--- src/rtl/mux3.sv ---
// Three-way data selector with a registered, load-enabled copy of the selection
// and a sticky flag that records any use of the invalid select code.
module mux3 #(
    parameter int WIDTH = 32
) (
    input  logic             clk,
    input  logic             rst,
    input  logic [1:0]       sel,
    input  logic [WIDTH-1:0] data_in1,
    input  logic [WIDTH-1:0] data_in2,
    input  logic [WIDTH-1:0] data_in3,
    input  logic             en,
    input  logic             clr,
    output logic [WIDTH-1:0] data_out,
    output logic [WIDTH-1:0] data_out_q,
    output logic             sel_err,
    output logic             sel_err_sticky
);

    logic [WIDTH-1:0] data_d;
    logic [WIDTH-1:0] data_q;
    logic             sticky_d;
    logic             sticky_q;

    // Invalid select (2'b11) drives zeros so nothing stale leaks downstream.
    always_comb begin
        data_out = '0;
        case (sel)
            2'b00:   data_out = data_in1;
            2'b01:   data_out = data_in2;
            2'b10:   data_out = data_in3;
            default: data_out = '0;
        endcase
    end

    assign sel_err = (sel == 2'b11);

    // clr wins over a same-edge set so software can always acknowledge the flag.
    always_comb begin
        data_d   = en ? data_out : data_q;
        sticky_d = sticky_q;
        if (clr) begin
            sticky_d = 1'b0;
        end else if (sel_err) begin
            sticky_d = 1'b1;
        end
    end

    always_ff @(posedge clk or posedge rst) begin
        if (rst) begin
            data_q   <= '0;
            sticky_q <= 1'b0;
        end else begin
            data_q   <= data_d;
            sticky_q <= sticky_d;
        end
    end

    assign data_out_q     = data_q;
    assign sel_err_sticky = sticky_q;

endmodule

--- config.mk ---
export PLATFORM = ihp-sg13g2
export DESIGN_NAME = mux3
export DESIGN_NICKNAME = d
export VERILOG_FILES = /design/src/rtl/mux3.sv
export SDC_FILE = /design/constraint.sdc
export NUM_CORES = 1
export LEC_CHECK = 0
export BUFFER_PORTS_ARGS = -buffer_cell sg13g2_buf_2
export CAP_MARGIN = 25
export CORE_MARGIN = 30
export CORE_UTILIZATION = 35
export DETAILED_ROUTE_END_ITERATION = 10
export PLACE_DENSITY = 0.67
export REMOVE_ABC_BUFFERS = 1
export SYNTH_ARGS = -nofsm -noshare
export SYNTH_HDL_FRONTEND = slang
export SYNTH_SLANG_ARGS = --single-unit
--- constraint.sdc ---
create_clock -name clk -period 1.3 [get_ports clk]
set_clock_uncertainty 0.2 [all_clocks]
set_input_delay 0.065 -clock clk [delete_from_list [all_inputs] [get_ports clk]]
set_output_delay 0.065 -clock clk [all_outputs]
set_load 0.03 [all_outputs]
==> results.toml, run 1 <==
[layout]
final_core_util_pct = 63.1
drive_above_1_share_pct = 40.2
fillCellCount = 532
layout_common_cells = "buf_2 (169), dlygate4sd3_1 (53), inv_1 (40)"
nets = 572
antennaDiodeCount = 0
final_common_cell = "buf_2"
area_delta_synth_final_pct = 73.3

[setup_path]
r2r-end = "sel_err_sticky"
path_class = "input pin to flip-flop"
worstPathCellList = "buf_2 -> nor2b_2 -> buf_8 -> buf_8 -> a22oi_1 -> dlygate4sd3_1 -> a21oi_1"
critical_path.startpoint = "sel[1]"
path_delay_family = "buffers and inverters"
cp_common_cell = "buf_8"
crit_arrival_ns = 1.13
required_ns = 1.20
crit_fanout = 8
slowest_delay_ns = 0.43
cp-endpoint = "data_out_q[28]"
cpMaxStageDelayCell = "dlygate4sd3_1"
reg2regPathDepth = 3
rr_startpoint = "sel_err_sticky"
end_kind = "flip-flop"
crit_cells = 7
startpoint_type = "input pin"
ff2ff_setup_slack_ns = 0.33
crit_buf_inv = 4

[power_and_ir_drop]
power_density_nw_per_um2 = 460
power_mw = 2.87
power.leakage_nw = 280
ir_drop_uv = 8040

[sta]
max_freq_mhz = 811
tightest_slew_ns = 0.230
min_period_ns = 1.23
hold_viol = 0
hold_ws_ns = 0.00731
relSlewSlack_pct = 90.8
fin_setup_tns_ns = 0
fanout_violations = 0
setup_viol = 0
slew_viol_final = 0
timing.final.crit_share_pct = 94.8
grt_setup_unrepaired = "no"
worst_slack_ns = 0.0670

[synth]
synth_top_area_cell = "dfrbpq_1"
synth_warnings = 1
synth_seq_cells = 33
yosysTopAreaCellShare_pct = 44.8
seq_area_frac_synth_pct = 44.8
avgSynthCellArea_sq_um = 16.7
synthCells = 216
yosysUniqueCellTypes = 14
mappedNetlistArea_sq_um = 3610
synthTopCellsByArea = "dfrbpq_1 (45%), mux2_1 (15%), a22oi_1 (9.6%), a21oi_1 (8.1%), nor2_1 (6.8%)"

[global_routing]
grt_start_max_net_pins = 9
grt_pass1_vias = 2544
grtUsageTotal_pct = 7.17
grt_pass1_wl_um = 20000
grt_overflow = 0
antenna_found_initial = 0

[detailed_routing]
metal4_wirelength_um = 170
viasPerCell = 5.14
antenna_left = 0
dr.pass1.iters = 4
drc = 0
metal2_length_um = 8390
metal3_length_um = 5560
routed_wl_um = 14100
dr_total_vias = 2441
drt_iter0_drc = 159
wl_per_cell_um = 29.7

[hold_path]
min_path_cells = 4
min_from = "data_in2[16]"
hold_class = "input pin to flip-flop"

[floorplanning]
tap-cell-count = 0
start_util_pct = 36.4
ios = 168
fp-row-count = 26
dieArea_sq_um = 26100
die_w_um = 162
die-height_um = 162
core_area_sq_um = 9910

[clock_tree]
clk_path_buf_depth = 2
htree_levels = 3
cts_sinks = 33
clkTransAtPathRegs_ns = 0.04
cts_tree = "done"
insertion_delay_ns = 0.22
cts.root.buffer_cell = "buf_4"
cts_inserted_buffers = 9

[outcome]
status = "completed"

[placed_design]
pre_cts_ws_ns = 0.150
hpwl_um = 11700
port_buffers = 167
gp_congestion = 0.599

[run]
drv_cap = 0
synth_stat cells:
master,number
nor2b_2,1
and2_1,1
buf_2,1
inv_2,1
mux2_2,3
buf_16,1
a22oi_1,32
dfrbpq_1,33
inv_1,33
buf_1,6
buf_8,9
a21oi_1,32
mux2_1,29
nor2_1,34
sequential cells by signal, indices dropped and copies added (netlist names):
register and cells:
data_out_q 32, sel_err_sticky 1
area by class of cell:
type | count | area [sq um] | area share (%)
clock inverters | 7 | 38.1 | 0.609
multi-input cells | 132 | 1490 | 23.9
flip-flops and latches | 33 | 1620 | 25.9
inverters | 34 | 187 | 2.99
clock buffers | 9 | 131 | 2.09
repair buffers | 260 | 2790 | 44.6
metrics by stage:
stage          std cells  cell area (sq um)
6_report             475               6250
4_1_cts              473               6220
5_1_grt              475               6250
3_3_place_gp         404               5180
3_5_place_dp         404               5180
2_1_floorplan        199               3300
how the worst min path moves through the flow:
stage | end | slack, ns
finish | data_out_q[16] | 0.007
global route | data_out_q[9] | 0.003
CTS | data_out_q[0] | 0.004
detailed placement | sel_err_sticky | -0.02
global placement | sel_err_sticky | -0.02
floorplan | sel_err_sticky | -0.08
cell families (layout without fill, tap and decap cells):
family	count (synthesis)	after routing	share of synthesized area, %
AOI/OAI and AO/OA	64	64	17.7
buffers and inverters	51	310	13.8
DFF	33	33	44.8
muxes	32	32	16.3
and+or+nand+nor	36	36	7.45
layer usage:
layer | share of wire [%] | vias to the layer above | track usage (%)
Metal4 | 1.2 | 0 | 0
Metal2 | 59 | 1106 | 19.8
Metal3 | 39 | 54 | 10.0
Metal1 | - | 1281 | -
Metal5 | 0 | - | 0
power breakdown:
group | switching, mW | internal [mW] | total, mW
Sequential | 0.0341 | 1.47 | 1.51
Clock | 0.248 | 0.269 | 0.518
Combinational | 0.439 | 0.412 | 0.850
worst register-to-register path: stages, from the launching register on:
cell,delay [ns]
dfrbpq_1,0.18
nor2_1,0.07
nor2_1,0.04
dlygate4sd3_1,0.37
repair_timing:
action | 4_1_cts | 5_1_grt
resized for setup | 0 | 4
hold buffers | 53 | 0
endpoints found under the setup margin | 0 | 9
hold endpoints to repair | 37 | 0
setup buffers | 0 | 2
Power figures use the tool's default switching activity.
==> inputs of run 2 (changes only) <==
--- a/config.mk
+++ b/config.mk
@@ -12,6 +12,7 @@
 export DETAILED_ROUTE_END_ITERATION = 10
 export PLACE_DENSITY = 0.67
 export REMOVE_ABC_BUFFERS = 1
+export SETUP_SLACK_MARGIN = 0.3
 export SYNTH_ARGS = -nofsm -noshare
 export SYNTH_HDL_FRONTEND = slang
 export SYNTH_SLANG_ARGS = --single-unit
==> run 2 against run 1 <==
  * The run now ends with hold timing unresolved
  * Design area is 3.6% lower
  * Fmax is 23% higher
  * Total power is 0.29% lower
  * Setup slack better by 0.23 ns
  * Sequential power hardly changed
  * Worst hold slack worse by 0.11 ns
  * Utilization is 2.3 points lower
  * Via count is 2.8% lower
  * Wire length is 0.93% lower
  * Critical path type is now input pin to output port
  * Largest cell class unchanged
  * Largest power group unchanged
==> results.toml, run 2 (synthesis gave the netlist of run 1 again) <==
[outcome]
status = "finished, violations left"
violations = "hold timing"

[setup_path]
critical_path.startpoint = "sel[0]"
crit_arrival_ns = 0.73
startpoint_type = "input pin"
cp_common_cell = "buf_16"
required_ns = 1.03
path_class = "input pin to output port"
rr_startpoint = "data_out_q[23]"
worstPathCellList = "buf_16 -> buf_16 -> buf_1 -> mux2_1 -> a22oi_1 -> inv_1 -> buf_4"
cpMaxStageDelayCell = "mux2_1"
slowest_delay_ns = 0.17
reg2regPathDepth = 2
crit_fanout = 8
end_kind = "output port"

[power_and_ir_drop]
intPower_mw = 2.13
power_mw = 2.87
clkPwrFrac_pct = 18.3
ir_drop_uv = 3900
seq_power_share_pct = 52.5
swShare_pct = 25.5
power.leakage_nw = 290
p_sw_mw = 0.732
pwr-share-comb_pct = 29.1
power_density_nw_per_um2 = 475

[hold_path]
hold_class = "input pin to flip-flop"
min_path_cells = 3
min_from = "data_in3[19]"

[floorplanning]
ios = 168
dieArea_sq_um = 26100
die-height_um = 162
core_area_sq_um = 9910
tap-cell-count = 0
die_w_um = 162
fp-row-count = 26
start_util_pct = 36.4

[layout]
largest_register_ffs = 32
fin_cells = 456
area_delta_synth_final_pct = 67.2
final_core_util_pct = 60.9
antennaDiodeCount = 0
fin_area_sq_um = 6030
final_common_cell = "buf_2"
drive_above_1_share_pct = 43.9
nets = 553
layout_common_cells = "buf_2 (155), buf_1 (50), inv_1 (40)"

[sta]
relSlewSlack_pct = 90.5
timing.final.crit_share_pct = 76.9
fanout_violations = 0
max_freq_mhz = 1000
grt_setup_unrepaired = "yes"
min_period_ns = 1.00
worst_slack_ns = 0.300
hold_ws_ns = -0.0977
setup_viol = 0
slew_viol_final = 0
fin_setup_tns_ns = 0
tightest_slew_ns = 0.239
hold_viol = 28

[clock_tree]
clkTransAtPathRegs_ns = 0.04
cts.root.buffer_cell = "buf_4"
insertion_delay_ns = 0.22
cts_tree = "done"
cts_inserted_buffers = 9
cts_sinks = 33
clk_path_buf_depth = 2
htree_levels = 3

[detailed_routing]
viasPerCell = 5.20
dr.pass1.iters = 4
wl_per_cell_um = 30.7
antenna_left = 0
drt_iter0_drc = 182
metal3_length_um = 5570
metal2_length_um = 8060
drc = 0
dr_total_vias = 2372
metal4_wirelength_um = 360
routed_wl_um = 14000

[global_routing]
grtUsageTotal_pct = 6.86
grt_start_max_net_pins = 9
grt_pass1_vias = 2451
grt_pass1_wl_um = 18900
grt_overflow = 0
antenna_found_initial = 0

[placed_design]
port_buffers = 167
gp_congestion = 0.599
pre_cts_ws_ns = 0.150
postPlaceCellArea_sq_um = 5180
place_inst = 404
hpwl_um = 11700

[run]
drv_cap = 0
[run 2: cell count changes in the layout (fill, tap and decap cells not counted)]
cell           before  now
buf_1              30   50
buf_16              0    5
buf_8               6   12
buf_2             169  155
buf_4              11   23
dlygate4sd3_1      53    5
[run 2: critical path, delay by kind of cell]
kind,cells,cell delay [ns]
muxes,1,0.17
AOI/OAI and AO/OA,1,0.12
buffers and inverters,5,0.38
[run 2: power groups by stage]
stage               Clock [mW]  Combinational, mW  Sequential (mW)
floorplan                    0              0.250             1.62
global placement             0              0.719             1.51
detailed placement           0              0.729             1.52
CTS                      0.539              0.791             1.51
global route             0.589              0.894             1.51
finish                   0.525              0.835             1.51
[run 2: layout make-up]
cell class	count	area (sq um)
multi-input combinational	132	1490
fill	557	3880
inverter	34	187
clock inverter	7	38.1
sequential	33	1620
timing repair buffer	241	2560
clock buffer	9	131
[run 2: routing by layer]
metal / share of wire, % / up-vias / global-route usage [%]
Metal1: - / 1245 / -
Metal2: 58 / 1087 / 18.5
Metal3: 40 / 40 / 9.95
Metal4: 2.6 / 0 / 0
Metal5: 0 / - / 0
[run 2: path summary, 6_finish.rpt]
| check | to | slack [ns] |
|---|---|---|
| max reg2reg | data_out_q[23] | 0.67 |
| max in group asynchronous | data_out_q[2] | 0.47 |
| min in group asynchronous | data_out_q[16] | 0.02 |
| max | data_out[2] | 0.30 |
| min | data_out_q[19] | -0.1 |
| min reg2reg | data_out_q[0] | 0.10 |
[run 2: repair_timing]
action,4_1_cts,5_1_grt
gates resized for setup,28,17
setup buffers,11,20
hold buffers,4,1
hold endpoints to repair,37,29
gates cloned,0,0
setup endpoints to repair,32,26
pin swaps,7,13
==> inputs of run 3 (changes only) <==
--- a/config.mk
+++ b/config.mk
@@ -10,7 +10,7 @@
 export CORE_MARGIN = 30
 export CORE_UTILIZATION = 35
 export DETAILED_ROUTE_END_ITERATION = 10
-export PLACE_DENSITY = 0.67
+export PLACE_DENSITY = 0.7
 export REMOVE_ABC_BUFFERS = 1
 export SETUP_SLACK_MARGIN = 0.3
 export SYNTH_ARGS = -nofsm -noshare
==> constraint.sdc (replaced) <==
create_clock -name clk -period 0.85 [get_ports clk]
set_clock_uncertainty 0.2 [all_clocks]
set_input_delay 0.0425 -clock clk [delete_from_list [all_inputs] [get_ports clk]]
set_output_delay 0.0425 -clock clk [all_outputs]
set_load 0.03 [all_outputs]
==> run 3 against run 2 <==
  * Sequential share of layout area is 4.5 points lower
  * First-iteration DRC count fell by 14%
  * Critical path depth increased by 1
  * Flip-flop and latch count unchanged
  * Highest routed layer unchanged
  * Largest cell class unchanged
  * The flow finishes with violations (hold timing, setup timing)
  * Critical endpoint is now data_out[18]
  * Critical path type unchanged
  * Sequential power up 58%
==> results.toml, run 3 (synthesis gave the netlist of run 1 again) <==
[global_routing]
grt_overflow = 0
grt_start_max_net_pins = 9
grt_pass1_vias = 2653
grtUsageTotal_pct = 7.95
antenna_found_initial = 0
grt_pass1_wl_um = 21900

[sta]
setup_viol = 37
worst_slack_ns = -0.109
min_period_ns = 0.959
slew_viol_final = 0
fanout_violations = 0
relSlewSlack_pct = 92.1
grt_setup_unrepaired = "yes"
tightest_slew_ns = 0.197
fin_setup_tns_ns = -2.81
timing.final.crit_share_pct = 113
hold_viol = 39
max_freq_mhz = 1040
hold_ws_ns = -0.266

[clock_tree]
clkTransAtPathRegs_ns = 0.04
clk_path_buf_depth = 2
cts_inserted_buffers = 9
insertion_delay_ns = 0.22
cts.root.buffer_cell = "buf_4"
cts_tree = "done"
htree_levels = 3
cts_sinks = 33

[power_and_ir_drop]
power_density_nw_per_um2 = 672
ir_drop_uv = 8980
power.leakage_nw = 252

[hold_path]
min_path_cells = 2
hold_class = "input pin to flip-flop"

[placed_design]
port_buffers = 167
hpwl_um = 11700
place_inst = 407
gp_congestion = 0.613
pre_cts_ws_ns = -0.233

[layout]
drive_above_1_share_pct = 57.1
final_common_cell = "buf_2"
nets = 593
layout_common_cells = "buf_2 (115), buf_8 (85), buf_1 (72)"
largest_register_ffs = 32
fin_cells = 496
final_core_util_pct = 75.9
area_delta_synth_final_pct = 108
antennaDiodeCount = 0

[floorplanning]
fp-row-count = 26
core_area_sq_um = 9910
start_util_pct = 36.4
die_w_um = 162
tap-cell-count = 0
dieArea_sq_um = 26100
die-height_um = 162
ios = 168

[detailed_routing]
viasPerCell = 5.13
dr_total_vias = 2544
drt_iter0_drc = 156
wl_per_cell_um = 32.4
drc = 0
routed_wl_um = 16100
antenna_left = 0
dr.pass1.iters = 4

[setup_path]
ff2ff_setup_slack_ns = 0.10
rr_startpoint = "data_out_q[11]"
crit_fanout = 6
r2r-end = "data_out_q[11]"
startpoint_type = "input pin"
required_ns = 0.61
crit_arrival_ns = 0.72
cp-endpoint = "data_out[18]"
path_class = "input pin to output port"
critical_path.startpoint = "sel[0]"
reg2regPathDepth = 3
end_kind = "output port"

[run]
drv_cap = 0

[outcome]
status = "finished, violations left"
violations = "hold timing, setup timing"
run 3: changes by cell type in the layout (fill, tap and decap cells not counted), sizes merged:
cell,before,now
dlygate4sd3,5,0
buf,245,290
run 3: how the worst min path moves through the flow:
stage          from        endpoint
3_3_place_gp    clr  sel_err_sticky
4_1_cts         clr  sel_err_sticky
6_report        clr  sel_err_sticky
5_1_grt         clr  sel_err_sticky
2_1_floorplan   clr  sel_err_sticky
3_5_place_dp    clr  sel_err_sticky
run 3: metrics by stage:
step | power, mW | hold slack [ns] | area, sq um
after floorplan | 2.85 | -0.102 | 3300
after global placement | 3.47 | -0.0383 | 5430
after detailed placement | 3.50 | -0.0334 | 5430
after CTS | 4.96 | -0.277 | 7250
after global routing | 5.24 | -0.288 | 7520
final | 5.05 | -0.266 | 7520
run 3: critical path, stage by stage:
cell and delay (ns):
buf_16 0.06, buf_16 0.07, nor2b_2 0.09, buf_8 0.12, buf_8 0.07, a22oi_1 0.09, inv_1 0.08, buf_8 0.09
run 3: report_power, final:
group	internal [mW]	switching [mW]	total, mW
registers	2.30	0.0877	2.39
clock network	0.413	0.404	0.817
logic	1.06	0.790	1.85
total	3.77	1.28	5.05
run 3: cell type report:
| cell class | instances | area (sq um) |
|---|---|---|
| fillers | 398 | 2390 |
| repair buffers | 281 | 3860 |
| inverters | 34 | 205 |
| clock inverters | 7 | 38.1 |
| flip-flops and latches | 33 | 1680 |
| multi-input cells | 132 | 1610 |
| clock buffers | 9 | 131 |
run 3: metal layers:
layer   vias to the layer above  routed length (um)  track usage [%]
Metal1                     1320                   -                -
Metal2                     1150                8840             20.2
Metal5                        -                   0                0
Metal4                        0                 331                0
Metal3                       74                6920             12.5
run 3: what timing repair did:
action | in CTS | in global routing
gates resized for setup | 185 | 32
endpoints found under the hold margin | 43 | 41
pin swaps | 40 | 29
setup buffers | 54 | 19
setup endpoints to repair | 99 | 99
